## config.mk

```make
export PLATFORM = ihp-sg13g2
export DESIGN_NAME = pll_reset_sequencer
export DESIGN_NICKNAME = d
export VERILOG_FILES = /design/src/rtl/reset_pkg.sv /design/src/rtl/sync_ff.sv /design/src/rtl/pll_reset_sequencer.sv
export SDC_FILE = /design/constraint.sdc
export NUM_CORES = 1
export LEC_CHECK = 0
export BUFFER_PORTS_ARGS = -buffer_cell sg13g2_buf_2
export CAP_MARGIN = 20
export CORE_MARGIN = 20
export CORE_UTILIZATION = 52
export DETAILED_ROUTE_END_ITERATION = 12
export GPL_TIMING_DRIVEN = 0
export PLACE_DENSITY_LB_ADDON = 0.2
export SLEW_MARGIN = 20
export SYNTH_ARGS = -nofsm -noshare
export SYNTH_HDL_FRONTEND = slang
export SYNTH_HIERARCHICAL = 1
export SYNTH_SLANG_ARGS = --single-unit
```

## constraint.sdc

```tcl
create_clock -name clk -period 1.2 [get_ports clk]
set_input_delay 0.06 -clock clk [delete_from_list [all_inputs] [get_ports clk]]
set_output_delay 0.06 -clock clk [all_outputs]
set_load 0.02 [all_outputs]
```

## src/rtl/reset_pkg.sv

```systemverilog
// Shared types and default cycle counts for the PLL-domain reset sequencers.
package reset_pkg;

  typedef enum logic [2:0] {
    StWaitLock,
    StStable,
    StHold,
    StStagger,
    StRun
  } rstseq_state_t;

  localparam int unsigned DEF_SYNC_STAGES    = 2;
  localparam int unsigned DEF_STABLE_CYCLES  = 1024;
  localparam int unsigned DEF_HOLD_CYCLES    = 16;
  localparam int unsigned DEF_STAGGER_CYCLES = 8;

  function automatic int unsigned max3(input int unsigned a, input int unsigned b,
                                       input int unsigned c);
    int unsigned m;
    m = (a > b) ? a : b;
    return (m > c) ? m : c;
  endfunction

endpackage

```

## src/rtl/sync_ff.sv

```systemverilog
// Generic multi-flop bit synchronizer with synchronous active-low clear.
module sync_ff #(
  parameter int unsigned STAGES = 2
) (
  input  logic clk,
  input  logic clear_n,
  input  logic d,
  output logic q
);

  logic [STAGES-1:0] sync_q;

  always_ff @(posedge clk) begin
    if (!clear_n) begin
      sync_q <= '0;
    end else begin
      sync_q <= {sync_q[STAGES-2:0], d};
    end
  end

  assign q = sync_q[STAGES-1];

endmodule

```

## src/rtl/pll_reset_sequencer.sv

```systemverilog
// Holds peripheral and CPU resets until the PLL lock has been stable, then releases them
// in a fixed stagger; any lock loss re-asserts both and restarts qualification.
module pll_reset_sequencer
  import reset_pkg::*;
#(
  parameter int unsigned SYNC_STAGES    = DEF_SYNC_STAGES,
  parameter int unsigned STABLE_CYCLES  = DEF_STABLE_CYCLES,
  parameter int unsigned HOLD_CYCLES    = DEF_HOLD_CYCLES,
  parameter int unsigned STAGGER_CYCLES = DEF_STAGGER_CYCLES
) (
  input  logic       clk,
  input  logic       reset_n,
  input  logic       pll_locked,
  output logic       periph_reset_n,
  output logic       cpu_reset_n,
  output logic       ready,
  output logic [7:0] lock_loss_count
);

  localparam int unsigned CNT_W = $clog2(max3(STABLE_CYCLES, HOLD_CYCLES, STAGGER_CYCLES) + 1);
  localparam logic [CNT_W-1:0] STABLE_TC  = CNT_W'(STABLE_CYCLES);
  localparam logic [CNT_W-1:0] HOLD_TC    = CNT_W'(HOLD_CYCLES);
  localparam logic [CNT_W-1:0] STAGGER_TC = CNT_W'(STAGGER_CYCLES);

  rstseq_state_t    state_q, state_d;
  logic [CNT_W-1:0] cnt_q, cnt_d, cnt_inc;
  logic [7:0]       llc_q, llc_d;
  logic             periph_q, periph_d;
  logic             cpu_q, cpu_d;
  logic             lock_sync;
  logic             loss;

  sync_ff #(
    .STAGES (SYNC_STAGES)
  ) u_lock_sync (
    .clk     (clk),
    .clear_n (reset_n),
    .d       (pll_locked),
    .q       (lock_sync)
  );

  always_ff @(posedge clk) begin
    if (!reset_n) begin
      state_q  <= StWaitLock;
      cnt_q    <= '0;
      llc_q    <= '0;
      periph_q <= 1'b0;
      cpu_q    <= 1'b0;
    end else begin
      state_q  <= state_d;
      cnt_q    <= cnt_d;
      llc_q    <= llc_d;
      periph_q <= periph_d;
      cpu_q    <= cpu_d;
    end
  end

  assign cnt_inc = cnt_q + 1'b1;

  always_comb begin
    state_d = state_q;
    cnt_d   = cnt_q;
    loss    = 1'b0;
    unique case (state_q)
      StWaitLock: begin
        cnt_d = '0;
        // The cycle that first sees lock counts towards the stable qualification.
        if (lock_sync) begin
          if (STABLE_CYCLES <= 1) begin
            state_d = StHold;
          end else begin
            state_d = StStable;
            cnt_d   = CNT_W'(1);
          end
        end
      end
      StStable: begin
        if (!lock_sync) begin
          state_d = StWaitLock;
          cnt_d   = '0;
        end else if (cnt_inc == STABLE_TC) begin
          state_d = StHold;
          cnt_d   = '0;
        end else begin
          cnt_d = cnt_inc;
        end
      end
      StHold, StStagger: begin
        if (!lock_sync) begin
          state_d = StWaitLock;
          cnt_d   = '0;
          loss    = 1'b1;
        end else if (cnt_inc == ((state_q == StHold) ? HOLD_TC : STAGGER_TC)) begin
          state_d = (state_q == StHold) ? StStagger : StRun;
          cnt_d   = '0;
        end else begin
          cnt_d = cnt_inc;
        end
      end
      StRun: begin
        cnt_d = '0;
        if (!lock_sync) begin
          state_d = StWaitLock;
          loss    = 1'b1;
        end
      end
      default: begin
        state_d = StWaitLock;
        cnt_d   = '0;
      end
    endcase
  end

  // Outputs are registered copies of the current state decode.
  always_comb begin
    periph_d = (state_q == StStagger) || (state_q == StRun);
    cpu_d    = (state_q == StRun);
    llc_d    = (loss && (llc_q != 8'hFF)) ? llc_q + 8'd1 : llc_q;
  end

  assign periph_reset_n  = periph_q;
  assign cpu_reset_n     = cpu_q;
  assign ready           = cpu_q;
  assign lock_loss_count = llc_q;

endmodule

```

==> results of run 1 <==
## worst paths after layout
path / to / cells past startpoint
setup / recovery: state_q[1] / 6
hold / removal: u_lock_sync/sync_q[0] / 2
setup reg to reg: state_q[1] / 6
hold reg to reg: u_lock_sync/sync_q[1] / 1
## logic make-up (layout without fill, tap and decap cells)
logic type             Yosys count  after routing  share of synthesized area, %
buffers and inverters           13             65                          3.50
flip-flops                      26             26                          51.1
AND/OR/NAND/NOR                 79             79                          29.8
XOR/XNOR                        12             12                          6.99
AO/OA/AOI/OAI                   14             14                          5.83
multiplexers                     3              3                          2.18
other                            2             26                         0.583
## registers in the layout, indices dropped and copies added, names as in the netlist
name,cells
cnt_q,11
cpu_reset_n,1
periph_reset_n,1
u_lock_sync/sync_q,2
lock_loss_count,8
state_q,3
## final cells by class
cell class | count | area [um^2] | share of cell area, %
inverters | 8 | 43.5 | 1.37
tie cells | 26 | 189 | 5.95
flip-flops and latches | 26 | 1300 | 40.8
repair buffers | 46 | 417 | 13.2
plain buffers | 4 | 29.0 | 0.915
multi-input cells | 108 | 1140 | 36.0
clock inverters | 2 | 10.9 | 0.343
clock buffers | 5 | 45.4 | 1.43
## cell usage in the layout (no fill, tap or decap), types with 2 or more instances in the layout
cell type,n
sg13g2_xor2_1,6
sg13g2_xnor2_1,6
sg13g2_and3_2,2
sg13g2_tiehi,26
sg13g2_nor2b_1,2
sg13g2_nand2b_1,2
sg13g2_a21o_1,2
sg13g2_nand3_1,11
sg13g2_or4_1,2
sg13g2_nand2_1,9
sg13g2_nand2_2,3
sg13g2_a21oi_1,4
sg13g2_and2_1,5
sg13g2_nor2b_2,2
sg13g2_nand4_1,6
sg13g2_inv_1,10
sg13g2_buf_2,20
sg13g2_mux2_1,3
sg13g2_nor2_1,19
sg13g2_dfrbpq_1,14
sg13g2_dlygate4sd3_1,2
sg13g2_nor4_2,2
sg13g2_and4_1,4
sg13g2_o21ai_1,6
sg13g2_buf_1,32
sg13g2_nor3_1,4
sg13g2_nor4_1,2
sg13g2_dfrbpq_2,12
## per-layer routing
| metal | vias up | part of all wire (%) | GRT usage, % |
|---|---|---|---|
| Metal4 | 0 | 5.5 | 0 |
| Metal5 | - | 0 | 0 |
| Metal3 | 50 | 38 | 7.47 |
| Metal1 | 655 | - | - |
| Metal2 | 545 | 56 | 13.5 |
## power breakdown
part / switching [mW] / internal (mW) / total [mW]
clock network: 0.175 / 0.0889 / 0.264
logic: 0.0347 / 0.0250 / 0.0598
registers: 0.00256 / 1.17 / 1.17
total: 0.212 / 1.28 / 1.49
## critical path, cell delays in order (launching register included)
cell and delay (ns):
sg13g2_dfrbpq_2 0.23, sg13g2_and4_1 0.19, sg13g2_nand4_1 0.13, sg13g2_a221oi_1 0.18, sg13g2_buf_2 0.14, sg13g2_nand3_1 0.10
sg13g2_and4_1 0.11
## metrics by stage
| step | setup WS (ns) | hold slack, ns | area (um^2) | power (mW) |
|---|---|---|---|---|
| 2_1_floorplan | 0.0901 | 0.147 | 2670 | 1.22 |
| 3_3_place_gp | -0.0446 | 0.212 | 2780 | 1.23 |
| 3_5_place_dp | -0.162 | 0.218 | 2810 | 1.24 |
| 4_1_cts | 0.00753 | 0.00328 | 2950 | 1.49 |
| 5_1_grt | -0.0839 | 0.00350 | 3170 | 1.53 |
| 6_report | 0.0128 | 0.0144 | 3170 | 1.49 |
## repair_timing
| item | 4_1_cts | 5_1_grt |
|---|---|---|
| setup buffers | 6 | 21 |
| gates resized for setup | 3 | 20 |
| hold endpoints to repair | 1 | 1 |
| pin swaps | 4 | 16 |
| setup endpoints to repair | 15 | 20 |
| hold buffers | 1 | 1 |
==> results.txt, run 1 <==
----------------------------------------------------
[Job]
  Maximum Capacitance Violations ... 0

[STA]
  Pins over their slew limit ... 0
  RSZ-0062 raised after global routing ... yes
  Highest Clock Rate ... approximately 0.84 GHz
  Tmin final ... ~1.2 ns
  Slew at the pin closest to its max-slew limit ... between 0.2 and 0.25 ns
  Number of max-fanout violations in the final report ... 0
  Setup violation total in the final timing report ... 0
  Relative slew slack ... about nine tenths
  Final TNS setup ... 0 ns
  Post-Route Skew ... ~0.0054 ns
  Number of hold violations in the final report ... 0
  Post-route clock period utilization ... 98.9%

[Place]
  Port-buffer cells ... 13
  Final RePlAce weighted congestion ... 0.503
  Post-placement cell count ... 190
  Post-DP HPWL ... between 3 and 4 mm

[Yosys]
  Distinct cell type count after synthesis ... 32
  Synth area leaders ... sg13g2_dfrbpq_1 51%, sg13g2_nor2_1 5.5%, sg13g2_nand3_1 4.0%
  Flip-flop cell with the highest count after synthesis ... sg13g2_dfrbpq_1
  Netlist area before placement ... around 2500 um^2
  Synth area leader ... sg13g2_dfrbpq_1
  Gate count of the mapped netlist ... 149
  Synth Register Bits ... 26
  Post-synth top cells ... 26 x sg13g2_dfrbpq_1, 19 x sg13g2_nor2_1, 12 x sg13g2_nand2_1, 11 x sg13g2_nand3_1, 8 x sg13g2_inv_1
  Yosys Warn Count ... 4
  Area fraction of the dominant cell type after synthesis ... a little over 50%
  Average cell area after synthesis ... roughly 17 um^2
  Count leader, synth ... sg13g2_dfrbpq_1
  Portion of the post-synthesis area used by sequential elements ... between 50% and 60%

[GRT]
  Maximum number of pins on one net before global-route repair ... 9
  Residual overflow from global routing ... 0
  GRT Util Overall ... 5.04%
  Number of antenna violations at the first check in global routing ... 0
  Wire length of the first global-routing pass ... 6.80 mm
  Vias in the first global route ... between 1000 and 1500

[Detailed routing]
  Metal3 WL ... between 1.5 and 2 mm
  Residual antenna-violating net count after detailed routing ... 0
  Starting DRC count in detailed routing ... ~120
  Residual DRC count ... 0
  Vias per cell ... approximately 5.6
  Total wirelength of the detailed-routed design ... 4.47 mm
  Vias post-DR ... 1250
  Count of TritonRoute iterations in the first routing pass ... 4
  Routed length per placed instance ... just under 20 um
  Metal4 wire len ... between 200 and 250 um
  Wire length on Metal2 ... between 2 and 3 mm

[Clocking]
  Skew-Pair Late Insertion Delay ... 0.20 ns
  TritonCTS clock tree ... built
  TritonCTS Sinks ... 26
  Clock tree root driver cell ... sg13g2_buf_2
  CTS Buffer Depth ... 2
  Number of buffers inserted during clock tree synthesis ... 5
  H-tree lvl count ... 2
  Clock slew seen by the registers of the worst setup and hold paths ... about 0.070 ns

[Floorplanning]
  Number of placed I/O pins ... 14
  Core footprint ... about 4400 um^2
  Die boundary height ... between 100 and 150 um
  Die Width ... 109 um
  Number of core rows ... 17
  Starting utilization of the core area ... roughly 56%
  Die Area ... 11900 um^2
  Taps Inserted ... 0

[Min path]
  Path category of the worst min-delay check ... input pin to flip-flop
  Min-Delay Startpoint ... reset_n

[Worst setup path]
  Kind of launch point of the worst setup path ... flip-flop
  FF-to-FF Start ... cnt_q[3]
  Slack of the worst reg-to-reg path ... approximately 0.013 ns
  Arrival time worst endpoint ... 1.28 ns
  Critical path required time ... 1.30 ns
  Element type at the critical path end ... flip-flop
  Worst setup path start ... cnt_q[3]
  Highest fanout seen on the critical path ... 5
  Setup Crit Path Kind ... flip-flop to flip-flop

[Layout]
  Nets ... between 200 and 250
  Syn-to-layout area delta ... 27.3%
  Final non-filler cell total ... approximately 230
  Filler Cell Count ... approximately 200
  Fraction of the core area covered by cells at the end of the flow ... a little under three quarters
  Fraction of final layout cells with drive strength greater than 1 ... 19.6%
  Antenna diodes ... 0

[Power and ir drop]
  Leakage ... around 95 nW
  VDD IR-drop max ... 4.34 mV
  Total power per unit cell area ... 471 nW/um^2

[Outcome]
  Status ... finished clean

----------------------------------------------------
No activity file was read; power rests on OpenSTA's default activity.
==> inputs of run 2 (changes only) <==
GPL_TIMING_DRIVEN = default   (was 0)
==> run 2 against run 1 <==
  * Total power down 1.3%
  * Sequential share of layout area up 2.2 points
  * Critical path type unchanged
  * Worst hold slack better by 0.030 ns
==> results.txt, run 2 (synthesis results as in run 1) <==
----------------------------------------------------
[Outcome]
  Status ... finished clean (unchanged)

[Layout]
  Antenna diodes ... 0 (unchanged)
  Most common cell after layout, fill and taps aside ... sg13g2_tiehi (was sg13g2_buf_1)
  Final non-filler cell total ... 210 (was 225)
  Syn-to-layout area delta ... 20.5% (was 27.3%)
  Most frequent cells in the layout ... 26 x sg13g2_tiehi, 20 x sg13g2_buf_2, 19 x sg13g2_nor2_1, 19 x sg13g2_buf_1, 16 x sg13g2_dfrbpq_1 (was 32 x sg13g2_buf_1, 26 x sg13g2_tiehi, 20 x sg13g2_buf_2)
  Fraction of final layout cells with drive strength greater than 1 ... 17.6% (was 19.6%)
  Fraction of the core area covered by cells at the end of the flow ... 68.0% (was 71.9%)
  Register with the highest flop count ... cnt_q (unchanged)
  Max FFs per register ... 11 (unchanged)
  Nets ... 213 (was 228)

[Floorplanning]
  Die Area ... 11900 um^2 (unchanged)
  Taps Inserted ... 0 (unchanged)
  Die Width ... 109 um (unchanged)
  Number of core rows ... 17 (unchanged)
  Starting utilization of the core area ... 56.5% (unchanged)
  Number of placed I/O pins ... 14 (unchanged)
  Die boundary height ... 109 um (unchanged)
  Core footprint ... 4410 um^2 (unchanged)

[Clocking]
  Clock tree root driver cell ... sg13g2_buf_2 (unchanged)
  CTS Buffer Depth ... 2 (unchanged)
  Skew-Pair Late Insertion Delay ... 0.20 ns (about the same)
  TritonCTS Sinks ... 26 (unchanged)
  H-tree lvl count ... 2 (unchanged)
  Number of buffers inserted during clock tree synthesis ... 5 (unchanged)
  Clock slew seen by the registers of the worst setup and hold paths ... 0.07 ns (about the same)
  TritonCTS clock tree ... built (unchanged)

[Worst setup path]
  Critical path required time ... 1.28 ns (was 1.30 ns)
  Highest fanout seen on the critical path ... 5 (unchanged)
  Setup Crit Path Kind ... flip-flop to flip-flop (unchanged)
  Critical-path cell with the highest stage delay ... sg13g2_a221oi_1 (was sg13g2_dfrbpq_2)
  Kind of launch point of the worst setup path ... flip-flop (unchanged)
  Element type at the critical path end ... flip-flop (unchanged)
  Critical path cell sequence ... and3_2 -> nand4_1 -> a221oi_1 -> buf_2 -> nand3_1 -> a21oi_1 (was and4_1 -> nand4_1 -> a221oi_1 -> buf_2 -> nand3_1 -> and4_1)
  Number of cells traversed by the worst register-to-register path ... 6 (unchanged)
  Number of buffer and inverter instances along the worst setup path ... 1 (unchanged)
  Delay of the slowest critical-path stage ... 0.23 ns (about the same)
  Critical path depth in cells ... 6 (unchanged)
  Cell family with the largest share of critical-path delay ... simple AND/OR/NAND/NOR gates (unchanged)
  Arrival time worst endpoint ... 1.24 ns (was 1.28 ns)

[STA]
  Worst hold margin ... 0.0441 ns (was 0.0144 ns)
  Final setup slack of the worst path ... 0.0369 ns (was 0.0128 ns)
  Relative slew slack ... 90.9% (was 91.6%)
  Tmin final ... 1.16 ns (was 1.19 ns)
  Highest Clock Rate ... 0.860 GHz (was 0.842 GHz)
  Number of hold violations in the final report ... 0 (unchanged)
  Post-Route Skew ... 0.00676 ns (was 0.00542 ns)
  Post-route clock period utilization ... 96.9% (was 98.9%)
  Slew at the pin closest to its max-slew limit ... 0.228 ns (was 0.210 ns)
  Number of max-fanout violations in the final report ... 0 (unchanged)
  Setup violation total in the final timing report ... 0 (unchanged)
  Pins over their slew limit ... 0 (unchanged)

[GRT]
  Residual overflow from global routing ... 0 (unchanged)
  Vias in the first global route ... 1115 (was 1135)
  Wire length of the first global-routing pass ... 6.18 mm (was 6.80 mm)
  GRT Util Overall ... 4.55% (was 5.04%)
  Maximum number of pins on one net before global-route repair ... 9 (unchanged)
  Number of antenna violations at the first check in global routing ... 0 (unchanged)

[Detailed routing]
  Routed length per placed instance ... 18.8 um (was 19.9 um)
  Residual antenna-violating net count after detailed routing ... 0 (unchanged)
  Total wirelength of the detailed-routed design ... 3.94 mm (was 4.47 mm)
  Residual DRC count ... 0 (unchanged)
  Metal3 WL ... 1.63 mm (was 1.72 mm)
  Metal4 wire len ... 190 um (was 248 um)
  Starting DRC count in detailed routing ... 53 (was 117)
  Vias post-DR ... 1155 (was 1250)
  Vias per cell ... 5.50 (was 5.56)
  Wire length on Metal2 ... 2.11 mm (was 2.50 mm)
  Count of TritonRoute iterations in the first routing pass ... 4 (unchanged)

[Power and ir drop]
  VDD IR-drop max ... 4.31 mV (was 4.34 mV)
  Leakage ... 101 nW (was 94.5 nW)
  Total power per unit cell area ... 491 nW/um^2 (was 471 nW/um^2)

[Min path]
  Path category of the worst min-delay check ... input pin to flip-flop (unchanged)
  Cells on Worst Hold Path ... 2 (unchanged)

[Place]
  Post-placement cell count ... 193 (was 190)
  Final RePlAce weighted congestion ... 0.502 (was 0.503)
  Port-buffer cells ... 13 (unchanged)
  Pre-CTS WS ... 0.0131 ns (was -0.162 ns)
  Post-DP HPWL ... 2.99 mm (was 3.01 mm)

[Job]
  Maximum Capacitance Violations ... 0 (unchanged)

----------------------------------------------------
[run 2: layer usage]
layer   part of all wire (%)  up-vias  global-route usage (%)
Metal2                    53      490                    11.8
Metal4                   4.8        2                       0
Metal1                     -      626                       -
Metal5                  0.38        -                       0
Metal3                    41       37                    6.96
[run 2: repair_timing]
item / 4_1_cts / 5_1_grt
gates resized for setup: 5 / 9
endpoints found under the setup margin: 2 / 16
setup buffers: 0 / 9
pin swaps: 1 / 9
endpoints found under the hold margin: 1 / 0
hold buffers: 1 / 0
[run 2: area by class of cell]
class | instances | area [um^2]
Tie cell | 26 | 189
Inverter | 8 | 43.5
Clock inverter | 2 | 10.9
Sequential cell | 26 | 1290
Timing Repair Buffer | 35 | 290
Multi-Input combinational cell | 108 | 1130
Clock buffer | 5 | 45.4
Fill cell | 215 | 1410
[run 2: power by group]
| part | switching [mW] | internal [mW] |
|---|---|---|
| clock network | 0.171 | 0.0889 |
| registers | 0.00381 | 1.17 |
| logic | 0.0291 | 0.0138 |
| total | 0.204 | 1.27 |
[run 2: worst reg2reg max path, delay by kind of cell (launching register included)]
| family | cells | stage delay (ns) |
|---|---|---|
| AOI/OAI and AO/OA | 2 | 0.32 |
| buffers and inverters | 1 | 0.15 |
| DFF | 1 | 0.21 |
| and+or+nand+nor | 3 | 0.38 |
[run 2: per-stage QoR]
| step | area, um^2 | setup TNS (ns) | total power [mW] |
|---|---|---|---|
| 3_5_place_dp | 2830 | 0 | 1.23 |
| 6_report | 3000 | 0 | 1.47 |
| 2_1_floorplan | 2670 | 0 | 1.22 |
| 3_3_place_gp | 2830 | 0 | 1.23 |
| 4_1_cts | 2910 | 0 | 1.48 |
| 5_1_grt | 3000 | -0.0436 | 1.51 |
[run 2: worst paths after layout]
kind                         startpoint  slack, ns                     to
hold / removal                  reset_n       0.04  u_lock_sync/sync_q[1]
setup / recovery               cnt_q[2]       0.04             state_q[2]
hold reg to reg   u_lock_sync/sync_q[0]       0.27  u_lock_sync/sync_q[1]
setup reg to reg               cnt_q[2]       0.04             state_q[2]
==> inputs of run 3 (changes only) <==
ABC_CLOCK_PERIOD_IN_PS = 1200   (was default)
CORE_MARGIN = 24   (was 20)
REMOVE_ABC_BUFFERS = 1   (was default)
==> run 3 against run 2 <==
  * Sequential cell count did not move
  * Critical path type unchanged
  * Non-clock buffer count up 5
  * Critical endpoint is now cnt_q[4]
  * Routed wire length grew 5.9%
  * First-iteration DRC count rose by 47%
  * Worst setup slack worse by 0.030 ns
  * Global-route usage fell by 0.22 points
  * Highest routed layer is now Metal4
  * Worst hold slack worse by 0.012 ns
  * Cell count is 2.4% higher
  * Register-to-register slack lost 0.03 ns
  * Largest power group unchanged
==> results.txt, run 3 (synthesis results as in run 1) <==
----------------------------------------------------
[STA]
  Relative slew slack ... 90.9% (about the same)
  Number of hold violations in the final report ... 0 (unchanged)
  Setup violation total in the final timing report ... 0 (unchanged)
  Pins over their slew limit ... 0 (unchanged)
  Post-Route Skew ... 0.00655 ns (was 0.00676 ns)
  Tmin final ... 1.19 ns (was 1.16 ns)
  Number of max-fanout violations in the final report ... 0 (unchanged)
  Slew at the pin closest to its max-slew limit ... 0.227 ns (was 0.228 ns)
  Final setup slack of the worst path ... 0.00676 ns (was 0.0369 ns)
  RSZ-0062 raised after global routing ... yes
  Post-route clock period utilization ... 99.4% (was 96.9%)
  Final TNS setup ... 0 ns (unchanged)
  Highest Clock Rate ... 0.838 GHz (was 0.860 GHz)

[GRT]
  Vias in the first global route ... 1138 (was 1115)
  GRT Util Overall ... 4.32% (was 4.55%)
  Number of antenna violations at the first check in global routing ... 0 (unchanged)
  Maximum number of pins on one net before global-route repair ... 9 (unchanged)
  Residual overflow from global routing ... 0 (unchanged)
  Wire length of the first global-routing pass ... 6.65 mm (was 6.18 mm)

[Worst setup path]
  Cell family with the largest share of critical-path delay ... compound AO/OA/AOI/OAI gates (was simple AND/OR/NAND/NOR gates)
  Critical path cell sequence ... buf_2 -> nand4_1 -> o21ai_1 -> a221oi_1 -> buf_1 -> o21ai_1 -> and4_1 (was and3_2 -> nand4_1 -> a221oi_1 -> buf_2 -> nand3_1 -> a21oi_1)
  Element type at the critical path end ... flip-flop (unchanged)
  End of the worst register-to-register path ... cnt_q[4] (was state_q[2])
  Setup Crit Path Kind ... flip-flop to flip-flop (unchanged)
  FF-to-FF Start ... cnt_q[5] (was cnt_q[2])
  Delay of the slowest critical-path stage ... 0.21 ns (was 0.23 ns)
  Slack of the worst reg-to-reg path ... 0.007 ns (was 0.04 ns)
  Kind of launch point of the worst setup path ... flip-flop (unchanged)
  Critical path depth in cells ... 7 (was 6)
  Highest fanout seen on the critical path ... 3 (was 5)
  Number of cells traversed by the worst register-to-register path ... 7 (was 6)
  Arrival time worst endpoint ... 1.29 ns (was 1.24 ns)
  Cell seen most often among critical-path stages ... sg13g2_o21ai_1
  Critical-path cell with the highest stage delay ... sg13g2_dfrbpq_2 (was sg13g2_a221oi_1)
  Number of buffer and inverter instances along the worst setup path ... 2 (was 1)
  Critical path required time ... 1.30 ns (was 1.28 ns)

[Detailed routing]
  Vias per cell ... 5.50 (about the same)
  Residual DRC count ... 0 (unchanged)
  Vias post-DR ... 1183 (was 1155)
  Metal3 WL ... 1.74 mm (was 1.63 mm)
  Residual antenna-violating net count after detailed routing ... 0 (unchanged)
  Count of TritonRoute iterations in the first routing pass ... 4 (unchanged)
  Starting DRC count in detailed routing ... 78 (was 53)
  Metal4 wire len ... 223 um (was 190 um)
  Wire length on Metal2 ... 2.21 mm (was 2.11 mm)
  Routed length per placed instance ... 19.4 um (was 18.8 um)
  Total wirelength of the detailed-routed design ... 4.17 mm (was 3.94 mm)

[Power and ir drop]
  Clock network fraction of total power ... 18.1% (was 17.6%)
  Combinational share of power ... 3.0% (was 2.9%)
  Leakage ... 102 nW (was 101 nW)
  Switching power summed over all nets ... 213 uW (was 204 uW)
  Total power per unit cell area ... 488 nW/um^2 (was 491 nW/um^2)
  Cell-internal power ... 1.27 mW (about the same)
  Register share of total power ... 78.9% (was 79.4%)
  VDD IR-drop max ... 4.11 mV (was 4.31 mV)
  Final Total Pwr ... 1.48 mW (was 1.47 mW)
  Net Sw Frac ... 14.4% (was 13.8%)

[Layout]
  Antenna diodes ... 0 (unchanged)
  Fraction of the core area covered by cells at the end of the flow ... 68.4% (was 68.0%)
  Syn-to-layout area delta ... 21.9% (was 20.5%)
  Nets ... 218 (was 213)
  Post-route cell area ... 3040 um^2 (was 3000 um^2)
  Filler Cell Count ... 216 (was 215)
  Most frequent cells in the layout ... 26 x sg13g2_tiehi, 23 x sg13g2_buf_1, 21 x sg13g2_buf_2 (was 26 x sg13g2_tiehi, 20 x sg13g2_buf_2, 19 x sg13g2_nor2_1, 19 x sg13g2_buf_1, 16 x sg13g2_dfrbpq_1)
  Total area of multi-input combinational cells ... 1130 um^2 (unchanged)
  Area taken by flip-flops and latches ... 1290 um^2 (about the same)
  Fraction of final layout cells with drive strength greater than 1 ... 17.2% (was 17.6%)
  Register with the highest flop count ... cnt_q (unchanged)
  Most common cell after layout, fill and taps aside ... sg13g2_tiehi (unchanged)
  Max FFs per register ... 11 (unchanged)

[Clocking]
  TritonCTS clock tree ... built (unchanged)
  TritonCTS Sinks ... 26 (unchanged)
  Clock slew seen by the registers of the worst setup and hold paths ... 0.07 ns (about the same)
  CTS Buffer Depth ... 2 (unchanged)
  Number of buffers inserted during clock tree synthesis ... 5 (unchanged)
  Skew-Pair Late Insertion Delay ... 0.22 ns (was 0.20 ns)
  H-tree lvl count ... 2 (unchanged)
  Clock tree root driver cell ... sg13g2_buf_2 (unchanged)

[Floorplanning]
  Die Width ... 117 um (was 109 um)
  Taps Inserted ... 0 (unchanged)
  Starting utilization of the core area ... 56.1% (was 56.5%)
  Core footprint ... 4440 um^2 (was 4410 um^2)
  Die boundary height ... 117 um (was 109 um)
  Number of placed I/O pins ... 14 (unchanged)
  Die Area ... 13700 um^2 (was 11900 um^2)
  Number of core rows ... 17 (unchanged)

[Min path]
  Cells on Worst Hold Path ... 2 (unchanged)
  Worst Hold Path EP ... u_lock_sync/sync_q[1] (unchanged)
  Min-Delay Startpoint ... reset_n (unchanged)
  Path category of the worst min-delay check ... input pin to flip-flop (unchanged)

[Place]
  Pre-CTS WS ... 0.0456 ns (was 0.0131 ns)
  Placement-stage cell area ... 2850 um^2 (was 2830 um^2)
  Port-buffer cells ... 13 (unchanged)
  Final RePlAce weighted congestion ... 0.485 (was 0.502)
  Post-DP HPWL ... 3.03 mm (was 2.99 mm)

[Outcome]
  Status ... finished clean (unchanged)

[Job]
  Maximum Capacitance Violations ... 0 (unchanged)

----------------------------------------------------
run 3: changes by cell type in the layout (fill, tap and decap cells not counted), sizes merged:
cell / previous run / this run
buf: 39 / 44
run 3: worst max-delay path by stage:
stage	slack [ns]	end	startpoint
after floorplan	0.09	cnt_q[3]	cnt_q[3]
after global placement	0.04	state_q[1]	cnt_q[0]
after detailed placement	0.05	state_q[1]	cnt_q[0]
after global routing	-0.05	cnt_q[4]	cnt_q[5]
final	0.007	cnt_q[4]	cnt_q[5]
after CTS	0.02	state_q[2]	cnt_q[0]
run 3: layout make-up:
type / instances / area share (%)
tie: 26 / 6.21
multi-input combinational: 108 / 37.2
sequential: 26 / 42.5
timing repair buffer: 40 / 10.8
clock inverter: 2 / 0.358
clock buffer: 5 / 1.49
inverter: 8 / 1.43
run 3: power groups by stage:
| stage | clock network, mW | logic, mW | registers (mW) |
|---|---|---|---|
| detailed placement | 0 | 0.0381 | 1.19 |
| global placement | 0 | 0.0371 | 1.19 |
| finish | 0.268 | 0.0450 | 1.17 |
| CTS | 0.272 | 0.0409 | 1.17 |
| global route | 0.316 | 0.0526 | 1.17 |
| floorplan | 0 | 0.0239 | 1.19 |
run 3: metal layers:
metal	share of wire, %	GRT usage (%)	vias up
Metal4	5.3	0.0677	0
Metal3	42	6.66	42
Metal5	0	0	-
Metal2	53	11.1	506
Metal1	-	-	635
run 3: metrics by stage:
stage | std cells | hold slack [ns]
2_1_floorplan | 168 | 0.147
3_3_place_gp | 196 | 0.212
3_5_place_dp | 196 | 0.213
4_1_cts | 204 | 0.0338
5_1_grt | 215 | 0.0275
6_report | 215 | 0.0321
run 3: what timing repair did:
action                                  4_1_cts  5_1_grt
endpoints found under the setup margin        0       19
hold buffers                                  1        0
endpoints found under the hold margin         1        0
setup buffers                                 0       11
gates resized for setup                       0       14
